===== config.mk =====
export PLATFORM = ihp-sg13g2
export DESIGN_NAME = vga_bar_sched
export DESIGN_NICKNAME = d
export VERILOG_FILES = /design/src/rtl/vga_bar_pkg.sv /design/src/rtl/vga_bar_win.sv /design/src/rtl/vga_bar_sched.sv
export SDC_FILE = /design/constraint.sdc
export NUM_CORES = 1
export LEC_CHECK = 0
export BUFFER_PORTS_ARGS = -buffer_cell sg13g2_buf_2
export CAP_MARGIN = 20
export CORE_MARGIN = 20
export CORE_UTILIZATION = 30
export DETAILED_ROUTE_END_ITERATION = 6
export GPL_ROUTABILITY_DRIVEN = 0
export SLEW_MARGIN = 20
export SYNTH_ARGS = -nofsm -noshare
export SYNTH_HDL_FRONTEND = slang
export SYNTH_SLANG_ARGS = --single-unit

===== constraint.sdc =====
create_clock -name iVGA_CLK -period 2.1 [get_ports iVGA_CLK]
set_input_delay 0.525 -clock iVGA_CLK [delete_from_list [all_inputs] [get_ports iVGA_CLK]]
set_output_delay 0.525 -clock iVGA_CLK [all_outputs]
set_load 0.05 [all_outputs]

===== src/rtl/vga_bar_pkg.sv =====
// vga_bar_pkg
//   Shared types and constants for the VGA bar-graph history scheduler.
//   - state_t   : commit FSM encoding (IDLE / PEND / SHIFT)
//   - COORD_W   : screen coordinate width (10 bits)
//   - SAMPLE_W  : raw sample width (12 bits)
//   - V_ACTIVE_DEF / Y_BASE_DEF : default first blanking line and graph baseline
//   - bar_top() : converts a sample to a bar-top Y coordinate, saturating at 0
package vga_bar_pkg;

   localparam int COORD_W      = 10;
   localparam int SAMPLE_W     = 12;
   localparam int V_ACTIVE_DEF = 480;
   localparam int Y_BASE_DEF   = 120;

   typedef enum logic [1:0] {
      ST_IDLE  = 2'd0,
      ST_PEND  = 2'd1,
      ST_SHIFT = 2'd2
   } state_t;

   // Taller bars have smaller Y. The shifted sample is narrowed to the
   // coordinate width, then subtracted in one extra signed bit so a bar
   // taller than the baseline clamps at line 0 instead of wrapping.
   function automatic logic [COORD_W-1:0] bar_top(
      input logic [SAMPLE_W-1:0] sample,
      input logic [COORD_W-1:0]  y_base,
      input int unsigned         sh
   );
      logic signed [COORD_W:0] diff;
      diff = $signed({1'b0, y_base}) - $signed({1'b0, COORD_W'(sample >> sh)});
      return diff[COORD_W] ? '0 : diff[COORD_W-1:0];
   endfunction

endpackage


===== src/rtl/vga_bar_win.sv =====
// vga_bar_win
//   Window capture for the bar scheduler. Counts update ticks, tracks the
//   window peak (or an IIR-smoothed sample when VGA_BAR_IIR_EN is defined)
//   and presents the bar-top value together with a one-cycle close strobe.
//   Ports:
//     clk_sys      in   clock, rising edge
//     rst_b        in   asynchronous active-low reset
//     sample       in   raw 12-bit sample
//     sample_valid in   sample strobe
//     upd_tick     in   update tick
//     close        out  window closes this cycle (combinational)
//     close_val    out  bar-top Y for the closing window (combinational)
//   Macro VGA_BAR_IIR_EN: replaces the per-window peak with a 16-bit IIR
//   accumulator that persists across windows.
module vga_bar_win
   import vga_bar_pkg::*;
#(
   parameter int UPD_DIV  = 60,
   parameter int Y_BASE   = Y_BASE_DEF,
   parameter int SCALE_SH = 5,
   parameter int AVG_SH   = 3
) (
   input  logic                clk_sys,
   input  logic                rst_b,
   input  logic [SAMPLE_W-1:0] sample,
   input  logic                sample_valid,
   input  logic                upd_tick,
   output logic                close,
   output logic [COORD_W-1:0]  close_val
);

   localparam logic [9:0]         DIV_LAST = 10'(UPD_DIV - 1);
   localparam logic [COORD_W-1:0] Y_BASE_C = COORD_W'(Y_BASE);

   if (UPD_DIV < 1 || UPD_DIV > 1023) begin : g_bad_div
      $error("vga_bar_win: UPD_DIV out of range 1..1023");
   end
   if (AVG_SH < 0 || AVG_SH > 15) begin : g_bad_avg
      $error("vga_bar_win: AVG_SH out of range 0..15");
   end

   logic [9:0] div_cnt;

   assign close = upd_tick && (div_cnt == DIV_LAST);

   always_ff @(posedge clk_sys or negedge rst_b) begin
      if (!rst_b)
         div_cnt <= '0;
      else if (upd_tick)
         div_cnt <= close ? '0 : div_cnt + 10'd1;
   end

`ifdef VGA_BAR_IIR_EN
   // acc holds the smoothed sample scaled by 16; it is never cleared at
   // window close, so an empty window simply reports the current average.
   logic [15:0]        acc;
   logic signed [16:0] delta;

   assign delta = $signed({1'b0, sample, 4'b0000}) - $signed({1'b0, acc});

   always_ff @(posedge clk_sys or negedge rst_b) begin
      if (!rst_b)
         acc <= '0;
      else if (sample_valid)
         acc <= 16'($signed({1'b0, acc}) + (delta >>> AVG_SH));
   end

   assign close_val = bar_top(acc[15:4], Y_BASE_C, SCALE_SH);
`else
   // A sample arriving on the close cycle belongs to the next window.
   logic [SAMPLE_W-1:0] peak;

   always_ff @(posedge clk_sys or negedge rst_b) begin
      if (!rst_b)
         peak <= '0;
      else if (close)
         peak <= sample_valid ? sample : '0;
      else if (sample_valid && (sample > peak))
         peak <= sample;
   end

   assign close_val = bar_top(peak, Y_BASE_C, SCALE_SH);
`endif

endmodule


===== src/rtl/vga_bar_sched.sv =====
// vga_bar_sched
//   Scheduler feeding the VGA bar-graph history buffer. Decimates samples
//   into windows (vga_bar_win) and commits at most one history shift per
//   frame, only during vertical blanking, so the bars never tear.
//   Ports:
//     iVGA_CLK  in   pixel clock, rising edge
//     iRST_n    in   asynchronous active-low reset
//     iVGA_Y    in   current scan line
//     iD        in   raw 12-bit sample
//     iD_valid  in   sample strobe
//     iDupd     in   update tick
//     oShift    out  one-cycle history shift pulse, entry 0 takes oBarVal
//     oBarVal   out  bar-top Y for the new entry, held between shifts
//     oPending  out  committed value waiting for blanking
//     oOverrun  out  sticky: a window closed while a value was still pending
//   Macro VGA_BAR_IIR_EN: IIR smoothing instead of per-window peak.
//
//   state    | meaning
//   ---------+---------------------------------------------------------
//   ST_IDLE  | nothing pending
//   ST_PEND  | window value committed, waiting for an unused blanking
//   ST_SHIFT | one-cycle history shift, oBarVal carries the value
module vga_bar_sched
   import vga_bar_pkg::*;
#(
   parameter int UPD_DIV  = 60,
   parameter int V_ACTIVE = V_ACTIVE_DEF,
   parameter int Y_BASE   = Y_BASE_DEF,
   parameter int SCALE_SH = 5,
   parameter int AVG_SH   = 3
) (
   input  logic                iVGA_CLK,
   input  logic                iRST_n,
   input  logic [COORD_W-1:0]  iVGA_Y,
   input  logic [SAMPLE_W-1:0] iD,
   input  logic                iD_valid,
   input  logic                iDupd,
   output logic                oShift,
   output logic [COORD_W-1:0]  oBarVal,
   output logic                oPending,
   output logic                oOverrun
);

   localparam logic [COORD_W-1:0] V_ACTIVE_C = COORD_W'(V_ACTIVE);
   localparam logic [COORD_W-1:0] Y_BASE_C   = COORD_W'(Y_BASE);

   state_t               state;
   state_t               state_nxt;
   logic                 win_close;
   logic [COORD_W-1:0]   win_val;
   logic [COORD_W-1:0]   pend_val;
   logic [COORD_W-1:0]   bar_val;
   logic                 frame_done;
   logic                 overrun;
   logic                 blank;
   logic                 go_shift;

   vga_bar_win #(
      .UPD_DIV  (UPD_DIV),
      .Y_BASE   (Y_BASE),
      .SCALE_SH (SCALE_SH),
      .AVG_SH   (AVG_SH)
   ) u_win (
      .clk_sys      (iVGA_CLK),
      .rst_b        (iRST_n),
      .sample       (iD),
      .sample_valid (iD_valid),
      .upd_tick     (iDupd),
      .close        (win_close),
      .close_val    (win_val)
   );

   assign blank = (iVGA_Y >= V_ACTIVE_C);

   always_ff @(posedge iVGA_CLK or negedge iRST_n) begin
      if (!iRST_n)
         state <= ST_IDLE;
      else
         state <= state_nxt;
   end

   // A close arriving in PEND has priority over the shift: the newer value
   // replaces the old one and the shift follows on the next eligible cycle.
   always_comb begin
      state_nxt = state;
      go_shift  = 1'b0;
      case (state)
         ST_IDLE:  if (win_close) state_nxt = ST_PEND;
         ST_PEND:  if (!win_close && blank && !frame_done) begin
                      state_nxt = ST_SHIFT;
                      go_shift  = 1'b1;
                   end
         ST_SHIFT: state_nxt = win_close ? ST_PEND : ST_IDLE;
         default:  state_nxt = ST_IDLE;
      endcase
   end

   always_ff @(posedge iVGA_CLK or negedge iRST_n) begin
      if (!iRST_n) begin
         pend_val   <= Y_BASE_C;
         bar_val    <= Y_BASE_C;
         frame_done <= 1'b0;
         overrun    <= 1'b0;
      end else begin
         if (win_close)
            pend_val <= win_val;
         // Loaded on entry to SHIFT so oBarVal is valid alongside oShift.
         if (go_shift)
            bar_val <= pend_val;
         if (state == ST_SHIFT)
            frame_done <= 1'b1;
         else if (!blank)
            frame_done <= 1'b0;
         if ((state == ST_PEND) && win_close)
            overrun <= 1'b1;
      end
   end

   assign oShift   = (state == ST_SHIFT);
   assign oPending = (state == ST_PEND);
   assign oBarVal  = bar_val;
   assign oOverrun = overrun;

endmodule


# Word-level counts from Yosys, hierarchy flattened
# Cells that the tools add are included.
[totals]
out_inout_bits = 13
register_bits = 46
input_bits = 26
wordCells = 40
[op_classes]
addsub = 2
n_reduce_logical = 10
muxes = 13
eq_ne = 6
n_lt_le_gt_ge = 2
[op_table]
columns = ["cell", "count"]
rows = [
  ["$mux W12", 3],
  ["$mux W10", 2],
  ["$gt A12 B12 Y1", 1],
  ["$add A10 B1 Y10 const B", 1],
  ["$eq A10 B6 Y1 const B", 1],
  ["$ge A10 B9 Y1 const B", 1],
  ["$sub A7 B7 Y8 const A", 1],
  ["$pmux W2 S3", 1],
  ["$logic_and A1 B1 Y1", 5],
  ["$mux W1", 5],
  ["$mux W2", 2],
  ["$ne A2 B1 Y1 const B", 2],
  ["$eq A2 B1 Y1 const B", 1],
  ["$eq A2 B2 Y1 const B", 1],
  ["$logic_not A1 Y1", 2],
  ["$logic_not A2 Y1", 1],
  ["$ne A2 B2 Y1 const B", 1],
  ["$reduce_and A2 Y1", 1],
  ["$reduce_bool A2 Y1", 1],
]

# Longest topological paths before layout
[depth]
ltp_word = 7
depth_mapped = 8
depth_no_buf = 7

# Modules after synthesis
# Synthesis repeated with hierarchy kept, for this count alone.
[hier_totals]
cells_unflattened = 287
hier_area_um2 = 4915.2
[modules_own_cells]
columns = ["module", "seq_area_each_um2", "area_each_um2", "n_inst", "cells_each"]
rows = [
  ["vga_bar_win", 1077.8, 3204.2, 1, 222],
  ["vga_bar_sched", 1175.7, 1711.0, 1, 65],
]

# Least setup slack after synthesis
# No wires, ideal clock.
[synth_path]
path_type = "input to register"
startpoint = "input iD[6]"
endpoint = "register u_win.peak[6]"
setup_time_ns = 0.117
t_required_ns = 1.983
path_stages = 8
slack_ns = 0.344
t_arrival_ns = 1.639
cell_sequence = "xor2_1 or4_1 or4_1 nor4_1 a21oi_1 a21oi_1 buf_1 a21o_1"
[synth_via]
elab_chain_len = 3
elab_cells_between_ends = 6
[synth_lines]
columns = ["item", "line", "rtl"]
rows = [
  ["from (decl)", "vga_bar_sched.sv:35", "input logic [SAMPLE_W-1:0] iD,"],
  ["$gt A12 B12 Y1", "vga_bar_win.sv:78", "else if (sample_valid && (sample > peak))"],
  ["$logic_and A1 B1 Y1", "vga_bar_win.sv:78", ""],
  ["$reduce_bool A2 Y1 (no source line)", "n/a", ""],
  ["to (signal assigned)", "vga_bar_win.sv:77", "peak <= sample_valid ? sample : '0;"],
  ["to (signal assigned)", "vga_bar_win.sv:79", "peak <= sample;"],
  ["to (decl)", "vga_bar_win.sv:71", "logic [SAMPLE_W-1:0] peak;"],
]
# Several ways; a longest one is shown, not always the timed one. The select of a mux whose other input is x is not followed.
# A chain may end at the register's enable or synchronous reset.

# Final worst setup path
[layout_path]
startpoint = "input iD[6]"
endpoint = "register u_win.peak[7]"
[layout_via]
elab_chain_len = 3
[layout_lines]
columns = ["item", "line"]
rows = [
  ["$gt A12 B12 Y1", "vga_bar_win.sv:78"],
  ["$logic_and A1 B1 Y1", "vga_bar_win.sv:78"],
  ["$reduce_bool A2 Y1 (no source line)", "n/a"],
]
# No other way between the ends.

==> results.cfg <==
[cells_and_area]
final_cell_mix = 40 x dfrbpq_1, 31 x buf_2, 18 x a21o_1
drive_gt1_frac = 0.158
finish.instance_area_um2 = 4210
layout_commonest_cell = dfrbpq_1
final_cells = 265
antennaDiodeCount = 0
synthToLayoutAreaGrowth_pct = 12.5
final_core_util = 0.357
final_nets = 293
fillers = 755

[grt]
grt_overflow = 0
grt_pass1_vias = 1576
grt_start_max_net_pins = 9
grt_usage = 0.0362
grt_pass1_wl_um = 9310
antenna_found_initial = 0

[clock_network]
cts_resized = 0
clockBufferDepth = 2
hold_buffers = 0
cts_max_level = 3
path_clk_slew_ns = 0.04
cts_root_buf = buf_4
clock_latency_ns = 0.23
cts.sinks = 40
postCtsSetupRepairBufs = 0
numCtsBuffers = 9
cts_tree = built

[die]
initial_utilization = 0.317
nWellTaps = 0
coreArea_um2 = 11800
die_w_um = 152
die-area_um2 = 23000
rows = 28
die_h_um = 152
pin_count = 39

[worst_setup_path]
worst-endpoint-required_ns = 2.21
crit_arrival_ns = 1.83
slowest_stage = or4_1
path_max_fanout = 8
crit_path_start_kind = input port
cp_top_family = simple AND/OR/NAND/NOR gates
end_kind = register
crit_chain = buf_2 > xor2_1 > or4_1 > or4_1 > nor4_1 > a21oi_1 > a21oi_1 > buf_1 > a21o_1
crit_path_max_incr_delay_ns = 0.22
crit_buf_inv = 2
critical_path_class = in -> reg

[power_and_ir_drop]
p_seq_frac = 0.630
p_leak_nw = 492
clock_power_share = 0.141
switching_share = 0.232
power.internal_mw = 1.75
total_power_mw = 2.28
pwr-share-comb = 0.229
ir_drop_mv = 3.99
powerDensity_nw_per_um2 = 541
p_sw_mw = 0.529

[detailed_routing]
wirelength_um = 5800
wl_per_cell_um = 21.9
dr.pass1.iters = 4
via_count = 1511
via_per_inst = 5.70
drc = 0
drt_first_iter_violations = 62
drtAntennaViolNets = 0

[timing]
rsz0062_at_grt = no
final.setup.tns_ns = 0
hold_violations = 0
max_freq_mhz = 583
slew_headroom = 0.905
drv_fanout = 0
period_share = 0.817
fin_crit_ns = 1.71
setup_viol = 0
fin_worst_skew_ns = 0.00355
setup_slack_ns = 0.385
hold-worst-slack_ns = 0.281
slew_viol_final = 0
worst_pin_slew_ns = 0.239

[synth]
synth_top_area_frac = 0.524
yosysWarnings = 1
synth_seq_cells = 40
ys_seq_area_frac = 0.524
yosysUniqueCellTypes = 29
synth_area_leaders = dfrbpq_1 52%, a21o_1 6.1%, mux2_1 3.9%
postSynthCellCount = 215
synth_top_area_cell = dfrbpq_1
netlist_area_um2 = 3740
syn_avg_cell_area_um2 = 17.4

[min_path]
holdCritPathClass = reg -> reg

[placed_design]
dp.cells = 256
place_hpwl_um = 4630
port-buffer-count = 30
dp_slack_ns = 0.149
dpl_cell_area_um2 = 4080

[job]
maxCapViolCount = 0

[outcome]
status = finished, final reports clean
## worst min-delay path, delay by kind of cell (launching register included)
kind	cells	cell delay (ns)
flip-flops	1	0.18
AO/OA/AOI/OAI	1	0.04
AND/OR/NAND/NOR	1	0.03
## registers in the layout, summed over array words and instances (netlist names)
name / count
frame_done: 1
oBarVal: 7
oOverrun: 1
pend_val: 7
state: 2
u_win.div_cnt: 10
u_win.peak: 12
## cells by family (layout without fill, tap and decap cells)
family | count (synthesis) | after routing | synth area share
compound gates | 43 | 43 | 0.129
xor+xnor | 11 | 11 | 0.0427
buf+inv | 25 | 73 | 0.0456
flops | 40 | 40 | 0.524
mux | 8 | 8 | 0.0388
other cells | 1 | 3 | 0.00194
simple gates | 87 | 87 | 0.218
## final timing paths
path | endpoint | from | slack, ns | cells past startpoint
worst max-delay path | u_win.peak[7] | iD[6] | 0.39 | 9
worst min-delay path | oBarVal[0] | oBarVal[0] | 0.28 | 2
worst max register to register | u_win.peak[7] | u_win.peak[6] | 0.49 | 8
worst min register to register | oBarVal[0] | oBarVal[0] | 0.28 | 2
max in group asynchronous | oBarVal[2] | iRST_n | 1.11 | 3
min in group asynchronous | u_win.div_cnt[4] | iRST_n | 0.53 | 1
## per-layer routing
layer,global-route usage,wire [um],vias up,part of all wire
Metal1,-,-,867,-
Metal2,0.0792,2890,636,0.50
Metal3,0.0668,2860,8,0.49
Metal4,0,47,0,0.0081
Metal5,0,0,-,0
## area by class of cell
type / count / area (um^2) / share of cell area
repair buffers: 47 / 397 / 0.0945
multi-input cells: 149 / 1600 / 0.381
tie cells: 3 / 21.8 / 0.00518
flip-flops and latches: 40 / 1960 / 0.466
inverters: 17 / 94.3 / 0.0224
clock buffers: 9 / 131 / 0.0311
## cells in the mapped netlist
cell,count
buf_2,1
nand4_1,5
or4_1,6
or2_1,1
nand3b_1,1
nor4_1,1
nor4_2,1
buf_8,1
a21oi_1,5
buf_1,6
inv_2,1
a221oi_1,4
nand2b_1,11
xnor2_1,5
and3_1,1
nand2_1,16
o21ai_1,14
inv_1,16
dfrbpq_1,40
nor2_1,4
tielo,1
mux2_1,8
a22oi_1,2
a21o_1,18
nor3_1,5
and2_1,15
nor2b_1,14
nand3_1,6
xor2_1,6
## power by group through the flow
stage	clock network, mW	registers [mW]	logic (mW)
2_1_floorplan	0	1.44	0.399
3_3_place_gp	0	1.44	0.516
3_5_place_dp	0	1.45	0.523
4_1_cts	0.338	1.44	0.525
5_1_grt	0.362	1.46	0.583
6_report	0.321	1.43	0.522
Power figures use the tool's default switching activity.
